`src/rtl/serial_sub_32bit_pkg.sv`:
```
// serial_sub_32bit_pkg: shared FSM encoding and default operand/digit widths.
package serial_sub_32bit_pkg;
    typedef enum logic [1:0] {IDLE = 2'd0, RUN = 2'd1, DONE = 2'd2} state_t;
    localparam int DEF_WIDTH = 32;
    localparam int DEF_DIGIT = 4;
endpackage

```
`src/rtl/sub_digit.sv`:
```
// sub_digit: W-bit subtractor a - b - bi with borrow-out and the borrow into the MSB.
module sub_digit #(
    parameter int W = 4
) (
    input  logic [W-1:0] a,
    input  logic [W-1:0] b,
    input  logic         bi,
    output logic [W-1:0] d,
    output logic         bo,
    output logic         bm
);
    assign {bo, d} = {1'b0, a} - {1'b0, b} - (W+1)'(bi);
    // The MSB sum bit is a^b^borrow_in, so the incoming borrow falls out by XOR.
    assign bm = d[W-1] ^ a[W-1] ^ b[W-1];
endmodule

```
`src/rtl/serial_sub_32bit.sv`:
```
// serial_sub_32bit: digit-serial A - B - bin, DIGIT bits per cycle, valid/ready on both sides.
module serial_sub_32bit
    import serial_sub_32bit_pkg::*;
#(
    parameter int WIDTH = DEF_WIDTH,
    parameter int DIGIT = DEF_DIGIT
) (
    input  logic             clk,
    input  logic             rst_n,
    input  logic             in_valid,
    output logic             in_ready,
    input  logic [WIDTH-1:0] A,
    input  logic [WIDTH-1:0] B,
    input  logic             bin,
    output logic             out_valid,
    input  logic             out_ready,
    output logic [WIDTH-1:0] diff,
    output logic             bout,
    output logic             ovf,
    output logic             zero
);
    localparam int STEPS = WIDTH / DIGIT;
    localparam int CW = $clog2(STEPS) + 1;
    state_t state_q, state_d;
    logic [WIDTH-1:0] a_q, a_d, b_q, b_d, diff_q, diff_d;
    logic [CW-1:0] cnt_q, cnt_d;
    logic br_q, br_d, bout_q, bout_d, ovf_q, ovf_d, zero_q, zero_d;
    logic [DIGIT-1:0] dig_d;
    logic dig_bo, dig_bm;

    sub_digit #(.W(DIGIT)) u_sub_digit (
        .a (a_q[DIGIT-1:0]),
        .b (b_q[DIGIT-1:0]),
        .bi(br_q),
        .d (dig_d),
        .bo(dig_bo),
        .bm(dig_bm)
    );

    always_comb begin
        state_d = state_q;
        a_d = a_q;
        b_d = b_q;
        br_d = br_q;
        cnt_d = cnt_q;
        diff_d = diff_q;
        bout_d = bout_q;
        ovf_d = ovf_q;
        zero_d = zero_q;
        if (state_q == IDLE && in_valid) begin
            state_d = RUN;
            a_d = A;
            b_d = B;
            br_d = bin;
            cnt_d = '0;
            diff_d = '0;
            bout_d = 1'b0;
            ovf_d = 1'b0;
            zero_d = 1'b0;
        end else if (state_q == RUN) begin
            a_d = a_q >> DIGIT;
            b_d = b_q >> DIGIT;
            br_d = dig_bo;
            cnt_d = cnt_q + 1'b1;
            // Result digits enter at the top so the last digit lands in the MSBs.
            diff_d = WIDTH'({dig_d, diff_q} >> DIGIT);
            if (cnt_q == CW'(STEPS - 1)) begin
                state_d = DONE;
                bout_d = dig_bo;
                ovf_d = dig_bo ^ dig_bm;
                zero_d = diff_d == '0;
            end
        end else if (state_q == DONE && out_ready) begin
            state_d = IDLE;
        end
    end

    always_ff @(posedge clk or negedge rst_n) begin
        if (!rst_n) begin
            state_q <= IDLE;
            a_q <= '0;
            b_q <= '0;
            br_q <= 1'b0;
            cnt_q <= '0;
            diff_q <= '0;
            bout_q <= 1'b0;
            ovf_q <= 1'b0;
            zero_q <= 1'b0;
        end else begin
            state_q <= state_d;
            a_q <= a_d;
            b_q <= b_d;
            br_q <= br_d;
            cnt_q <= cnt_d;
            diff_q <= diff_d;
            bout_q <= bout_d;
            ovf_q <= ovf_d;
            zero_q <= zero_d;
        end
    end

    assign in_ready = state_q == IDLE;
    assign out_valid = state_q == DONE;
    assign diff = diff_q;
    assign bout = bout_q;
    assign ovf = ovf_q;
    assign zero = zero_q;
endmodule
```
`config.mk`:
```
export PLATFORM = asap7
export DESIGN_NAME = serial_sub_32bit
export DESIGN_NICKNAME = d
export VERILOG_FILES = /design/src/rtl/serial_sub_32bit_pkg.sv /design/src/rtl/sub_digit.sv /design/src/rtl/serial_sub_32bit.sv
export SDC_FILE = /design/constraint.sdc
export NUM_CORES = 1
export LEC_CHECK = 0
export ABC_CLOCK_PERIOD_IN_PS = 935
export BUFFER_PORTS_ARGS = -buffer_cell BUFx4_ASAP7_75t_R
export CAP_MARGIN = 20
export CORE_UTILIZATION = 51
export CORNER = TC
export DETAILED_ROUTE_END_ITERATION = 6
export HOLD_SLACK_MARGIN = 2.0
export MAX_ROUTING_LAYER = M5
export PLACE_DENSITY = 0.77
export SYNTH_ARGS = -nofsm -noshare
export SYNTH_HDL_FRONTEND = slang
export SYNTH_SLANG_ARGS = --single-unit
```
`constraint.sdc`:
```
# times in ps, capacitances in fF
create_clock -name clk -period 935 [get_ports clk]
set_input_delay 46.75 -clock clk [delete_from_list [all_inputs] [get_ports clk]]
set_output_delay 46.75 -clock clk [all_outputs]
set_load 1 [all_outputs]
```
==> qor.csv, run 1 <==
metric,value,unit
status,"finished, final reports clean",
dr_wl_m4,165,um
htreeDepth,3,
hold_viol_final,0,
synth.cells.most_frequent,"DFFASRHQNx1, INVx1, AO21x1",
syn_area_per_cell,0.146,um2
worstPathRequired,995,ps
ctsHoldBuffers,0,
arrival,445,ps
cts_tree,done,
fin_setup_tns,0,ps
grt_start_max_net_pins,107,
core.rowCount,43,
root_buffer,BUFx4,
worstHoldPathType,in2reg,
synth-seq-cells,106,
cts_setup_buffers,0,
yosysTopAreaCell,DFFASRHQNx1,
cap_violations,0,
drv_slew,0,
dp_hpwl,1.05,mm
drt_pre_antenna_iters,4,
grt.total_usage,0.127,
syn_area,72.0,um2
route.detailed.drc,0,
leakage,59.1,nW
grt_pass1_wl,2.44,mm
yosys-top-cells-area,"DFFASRHQNx1, AO21x1, AO32x1",
finalSetupViolCount,0,
worst_pin_slew,308,ps
clk_pin_slew_worst_paths,28,ps
ir_worst_vdd,2.08,mV
async_flop_share,1.00,
routed-via-count,5432,
port_buffers,105,
drtAntennaViolNets,0,
nFillCells,736,
cts_buffer_depth,2,
powerDensity,6760,mW/mm2
die_w,13.9,um
drt-m2-wl,575,um
m3WireLength,723,um
area_growth,24.3,%
skew,4.56,ps
coreArea,137,um2
grt_overflow,0,
ys.flop_type,DFFASRHQNx1,
final_net_count,760,
slowest_delay,85,ps
antenna_cells,0,
rsz0062_at_grt,no,
end_kind,register,
cts_buffers,9,
cts_resized,0,
cts.sinks,106,
drive_gt1_frac,0.210,
fmax,2590,MHz
synth_top_cell_area_share,0.558,
period_needed,386,ps
hold_depth,2,
reg2reg_depth,5,
critPathLaunchType,register,
min_period_over_period,0.412,
critPathMaxFanout,62,
drt-initial-drc-count,208,
viasPerCell,6.99,
finalWeightedCongestion,0.596,
worstSkewPairLatency,66,ps
avgRoutedWirePerCell,1.98,um
yosysWarnings,1,
netlist_instances,493,
fin_worst_hold_slack,9.24,ps
grt_pass1_vias,4899,
routed_wl,1.54,mm
crit_slowest_cell,DFFASRHQNx1,
die_height,13.9,um
die_area,193,um2
crit_chain,INVx3 > NAND2x1 > BUFx3 > OR3x1 > AO32x2,
num_io_pins,106,
seq_area_frac_synth,0.558,
initial_core_util,0.524,
crit_type,reg2reg,
slew-limit-headroom,0.0365,
synth_cell_types,28,
-- layer usage --
layer,up-vias,share of wire,global-route usage
M1,1974,-,-
M2,2951,0.37,0.243
M3,439,0.47,0.175
M4,68,0.11,0.0254
M5,0,0.046,0.0398
M6,0,0,-
M7,-,0,-
-- power breakdown --
part	internal, mW	total [mW]	switching, mW
Clock	0.0339	0.0746	0.0407
Sequential	0.198	0.225	0.0271
Combinational	0.149	0.306	0.157
-- flip-flops by register name, indices dropped and copies added, names as in the netlist --
register and cells:
ovf 1, state_q 2, bout 1, zero 1
cnt_q 4, a_q 32, br_q 1, diff 32
b_q 32
-- logic make-up (layout without fill, tap and decap cells) --
kind of cell / Yosys count / after routing / synth area share
other cells: 1 / 106 / 0.000607
xor+xnor: 2 / 2 / 0.00445
simple gates: 68 / 68 / 0.0881
buf+inv: 144 / 237 / 0.106
compound gates: 167 / 167 / 0.231
fa+ha+maj: 5 / 5 / 0.0121
flops: 106 / 106 / 0.558
-- area by class of cell --
cell class                      instances  area [um2]  share of cell area
Tap cell                               86        2.51              0.0280
Multi-Input combinational cell        242        24.2               0.270
Timing Repair Buffer                  116        11.6               0.129
Sequential cell                       106        40.2               0.449
Clock inverter                          1      0.0729            0.000814
Clock buffer                           13        1.68              0.0187
Tie cell                              106        4.64              0.0518
Inverter                              107        4.71              0.0526
-- worst paths after layout --
kind	start	end	slack, ps
setup / recovery	state_q[0]	zero	549
hold / removal	B[31]	b_q[31]	9
setup reg to reg	state_q[0]	zero	549
hold reg to reg	ovf	ovf	64
max in group asynchronous	rst_n	a_q[15]	837
min in group asynchronous	rst_n	diff[26]	11
-- stage by stage --
stage                     worst slack (ps)  power (mW)  utilization  std cells  instance area (um2)
after floorplan                        594       0.471            -        598                 76.6
after global placement                 572       0.528        0.636        756                 87.3
after detailed placement               564       0.533        0.636        756                 87.3
after CTS                              561       0.605        0.648        770                 89.0
after global routing                   539       0.628        0.652        777                 89.5
final                                  549       0.605        0.652        777                 89.5
-- worst max-delay path: cells and delay by family, from the launching register on --
| kind | cells | cell delay [ps] |
|---|---|---|
| and+or+nand+nor | 2 | 106 |
| DFF | 1 | 85 |
| buffers and inverters | 2 | 128 |
| AOI/OAI and AO/OA | 1 | 40 |
-- cell usage in the layout (no fill, tap or decap), drive strengths merged --
cell type  netlist  final
OR2              1      1
NOR2             1      1
FA               3      3
NAND2            3      3
OA211            1      1
OAI21            5      5
AO32            59     59
NOR3             1      1
OR3              7      7
XNOR2            2      2
INV            107    108
OA21             1      1
BUF             37    129
AOI211           1      1
DFFASRHQN      106    106
TIEHI            1    106
AND3            40     40
AND2             5      5
AND4             6      6
MAJ              2      2
AND5             4      4
AO21           100    100
Power figures use the tool's default switching activity.
==> run 2, diff against run 1 <==
- ABC_CLOCK_PERIOD_IN_PS: 935 -> 390
- clock period: 935 -> 390 ps (I/O delays scaled with it)
==> qor.csv, run 2 (synthesis results as in run 1) <==
metric,value,unit
status,"finished, violations left",
violations,negative hold slack,
grt_pass1_vias,5431,
rrSetupSlack,20,ps
avgRoutedWirePerCell,1.88,um
critPathLaunchType,register,
r2r-end,zero,
drtAntennaViolNets,0,
multiInputGateArea,24.2,um2
postLayoutCellArea,95.5,um2
cts_buffers,9,
routed-via-count,5813,
drive_gt1_frac,0.290,
drt-initial-drc-count,181,
grtUsagem2,0.252,
grt_start_max_net_pins,101,
dp_hpwl,1.09,mm
route.detailed.drc,0,
initial_core_util,0.524,
m3_usage,0.194,
regArea,40.2,um2
slew-limit-headroom,0.0841,
arrival,419,ps
port_buffers,105,
powerDensity,15600,mW/mm2
finalPower,1.49,mW
worstSkewPairLatency,66,ps
cts_buffer_depth,2,
fin_worst_hold_slack,-0.147,ps
leakage,65.3,nW
root_buffer,BUFx4,
finalWeightedCongestion,0.636,
antenna_cells,0,
htreeDepth,3,
period_needed,370,ps
cap_violations,0,
core.rowCount,43,
layout_common_cells,"BUFx4, INVx1, DFFASRHQNx1, TIEHIx1, AO21x1",
final_net_count,838,
reg2reg_depth,8,
worstSetupStartpoint,b_q[0],
viasPerCell,6.80,
cts.sinks,106,
fmax,2700,MHz
coreArea,137,um2
finalSetupViolCount,0,
worstHoldPathType,in2async,
worst_setup_path_endpoint,zero,
die_w,13.9,um
drv_slew,0,
cts_resized,0,
skew,4.37,ps
critPathMaxFanout,2,
cts_tree,done,
top_usage_layer,M2,
rsz0062_at_grt,no,
hold_viol_final,1,
die_height,13.9,um
gr-usage-m4,0.0275,
timing.rr.start,b_q[0],
die_area,193,um2
grt.total_usage,0.135,
ir_worst_vdd,5.43,mV
fin_setup_tns,0,ps
grt_pass1_wl,2.62,mm
clk_pin_slew_worst_paths,29,ps
drt_pre_antenna_iters,4,
final_common_cell,BUFx4,
nFillCells,696,
routed_wl,1.61,mm
min_period_over_period,0.950,
worstPathRequired,438,ps
dpl_cell_area,88.0,um2
end_kind,register,
worst_pin_slew,293,ps
crit_type,reg2reg,
area_growth,32.7,%
grt_overflow,0,
num_io_pins,106,
run 2: cell count changes in the layout (fill, tap and decap cells not counted):
cell    previous run  this run
INVx3              2         1
BUFx2              7        77
BUFx3              4        11
BUFx6f             0         1
BUFx10             2         4
BUFx8              2         1
run 2: area by class of cell:
type,count,area share
repair buffers,194,0.183
inverters,107,0.0493
clock buffers,14,0.0200
well taps,86,0.0262
flip-flops and latches,106,0.421
multi-input cells,242,0.253
tie cells,106,0.0485
run 2: report_power, final:
part	total (mW)	internal (mW)	switching, mW
sequential	0.540	0.474	0.0658
combinational	0.762	0.379	0.384
clock	0.191	0.0932	0.0980
total	1.49	0.946	0.547
run 2: what timing repair did:
action	in CTS	in global routing
setup buffers	0	0
hold endpoints to repair	70	1
hold buffers	76	1
run 2: worst max-delay path: stages, from the launching register on:
cell and delay (ps):
DFFASRHQNx1 75, FAx1 33, INVx1 19, FAx1 40, FAx1 69, INVx1 16, AND5x1 42, AND4x1 30
AO32x2 28
run 2: metrics by stage:
step	std cells	setup WS, ps	util	hold slack, ps
after detailed placement	764	27.7	0.641	52.2
after global routing	855	8.55	0.696	4.22
final	855	19.5	0.696	-0.147
after global placement	764	38.0	0.641	52.3
after CTS	854	22.7	0.695	4.92
after floorplan	598	48.8	-	-1.66
run 2: how the worst min path moves through the flow:
stage          endpoint  slack [ps]  depth (start not counted)
4_1_cts            br_q           5                          3
5_1_grt          b_q[9]           4                          4
6_report       diff[26]        -0.1                          2
2_1_floorplan    a_q[0]          -2                          0
3_5_place_dp    b_q[29]          52                          2
3_3_place_gp    a_q[29]          52                          2
run 2: layer usage:
layer,share of wire,routed length [um]
M4,0.11,180
M7,0,0
M2,0.36,588
M5,0.043,70
M3,0.48,772
M6,0,0
==> run 3, diff against run 2 <==
- CELL_PAD_IN_SITES_DETAIL_PLACEMENT: default -> 1
- CELL_PAD_IN_SITES_GLOBAL_PLACEMENT: default -> 2
- CORE_UTILIZATION: 51 -> 37
- PLACE_DENSITY: 0.77 -> 0.83
==> qor.csv, run 3 (synthesis results as in run 1) <==
metric,value,unit
status,"finished, final reports clean",
powerDensity,15400,mW/mm2
worst_pin_slew,188,ps
die_height,16.0,um
num_io_pins,106,
layout.cells.non_filler,873,
period_needed,360,ps
coreArea,191,um2
min_period_over_period,0.923,
drt_pre_antenna_iters,4,
root_buffer,BUFx4,
m3WireLength,852,um
dp_hpwl,1.19,mm
initial_core_util,0.377,
skew,4.89,ps
place_inst,778,
drt-m2-wl,703,um
grt_pass1_wl,2.80,mm
routed-via-count,5799,
hold_viol_final,0,
finalWeightedCongestion,0.615,
avgRoutedWirePerCell,2.05,um
antenna_cells,0,
arrival,408,ps
viasPerCell,6.64,
fin_setup_tns,0,ps
cts_buffers,9,
cts.sinks,106,
worstSkewPairLatency,67,ps
port_buffers,105,
grt_start_max_net_pins,75,
slew-limit-headroom,0.411,
fmax,2780,MHz
finalSetupViolCount,0,
cap_violations,0,
grt_overflow,0,
critPathLaunchType,register,
route.detailed.drc,0,
drive_gt1_frac,0.292,
die_w,16.0,um
nFillCells,1344,
final_common_cell,BUFx4,
cts_resized,0,
finalPower,1.47,mW
layout_common_cells,"BUFx4, INVx1, DFFASRHQNx1, TIEHIx1, AO21x1",
fin_ws,30.2,ps
critPathMaxFanout,2,
cts_buffer_depth,2,
leakage,64.7,nW
htreeDepth,3,
worstHoldPathType,in2reg,
dp_slack,31.9,ps
area_growth,33.0,%
end_kind,register,
grt_pass1_vias,5553,
drv_slew,0,
drt-initial-drc-count,215,
ir_worst_vdd,3.55,mV
worstPathRequired,438,ps
grt.total_usage,0.113,
dr_wl_m4,151,um
drtAntennaViolNets,0,
routed_wl,1.79,mm
cts_tree,done,
crit_type,reg2reg,
die_area,254,um2
core.rowCount,51,
rsz0062_at_grt,no,
clk_pin_slew_worst_paths,29,ps
final_net_count,839,
[run 3: cell count changes in the layout (fill, tap and decap cells not counted)]
cell    change
BUFx3       -2
INVx5       +1
BUFx10      -3
BUFx2       +6
[run 3: metal layers]
| layer | GRT usage | share of wire | vias to the layer above |
|---|---|---|---|
| M1 | - | - | 2133 |
| M2 | 0.206 | 0.39 | 3246 |
| M3 | 0.168 | 0.48 | 354 |
| M4 | 0.0216 | 0.084 | 66 |
| M5 | 0.0321 | 0.045 | 0 |
| M6 | - | 0 | 0 |
| M7 | - | 0 | - |
[run 3: critical path, cell delays in order, from the launching register on]
cell and delay (ps):
DFFASRHQNx1 74, FAx1 31, INVx1 18, FAx1 38, FAx1 67, INVx1 15, AND5x1 42, AND4x1 29
AO32x2 27
[run 3: metrics by stage]
step                hold slack [ps]  cell area [um2]   util
finish                         9.33             95.8  0.501
global route                   3.81             95.8  0.501
CTS                            2.14             95.7  0.501
detailed placement             52.1             88.3  0.462
global placement               52.2             88.3  0.462
floorplan                     -1.66             76.6      -
[run 3: final timing paths]
| path | cells past startpoint | startpoint | end | slack [ps] |
|---|---|---|---|---|
| min | 4 | A[10] | a_q[10] | 9 |
| min in group asynchronous | 3 | rst_n | diff[24] | 17 |
| max in group asynchronous | 4 | rst_n | zero | 256 |
| max | 8 | b_q[0] | zero | 30 |
| min reg2reg | 1 | ovf | ovf | 65 |
| max reg2reg | 8 | b_q[0] | zero | 30 |
[run 3: power by group]
| group | switching [mW] | internal (mW) | leakage (nW) |
|---|---|---|---|
| Clock | 0.101 | 0.0702 | 1.95 |
| Combinational | 0.385 | 0.375 | 45.9 |
| Sequential | 0.0670 | 0.474 | 16.8 |
| Total | 0.552 | 0.919 | 64.7 |
[run 3: layout make-up]
cell class              instances  area (um2)  area share
clock buffers                  14        1.52      0.0158
clock inverters                 1       0.102     0.00107
inverters                     107        4.71      0.0492
multi-input cells             242        24.2       0.252
flip-flops and latches        106        40.2       0.420
well taps                     102        2.97      0.0311
tie cells                     106        4.64      0.0484
repair buffers                195        17.5       0.183
[run 3: what timing repair did]
item / in CTS / in global routing
hold buffers: 79 / 1
setup endpoints to repair: 0 / 0
hold endpoints to repair: 140 / 6
setup buffers: 0 / 0
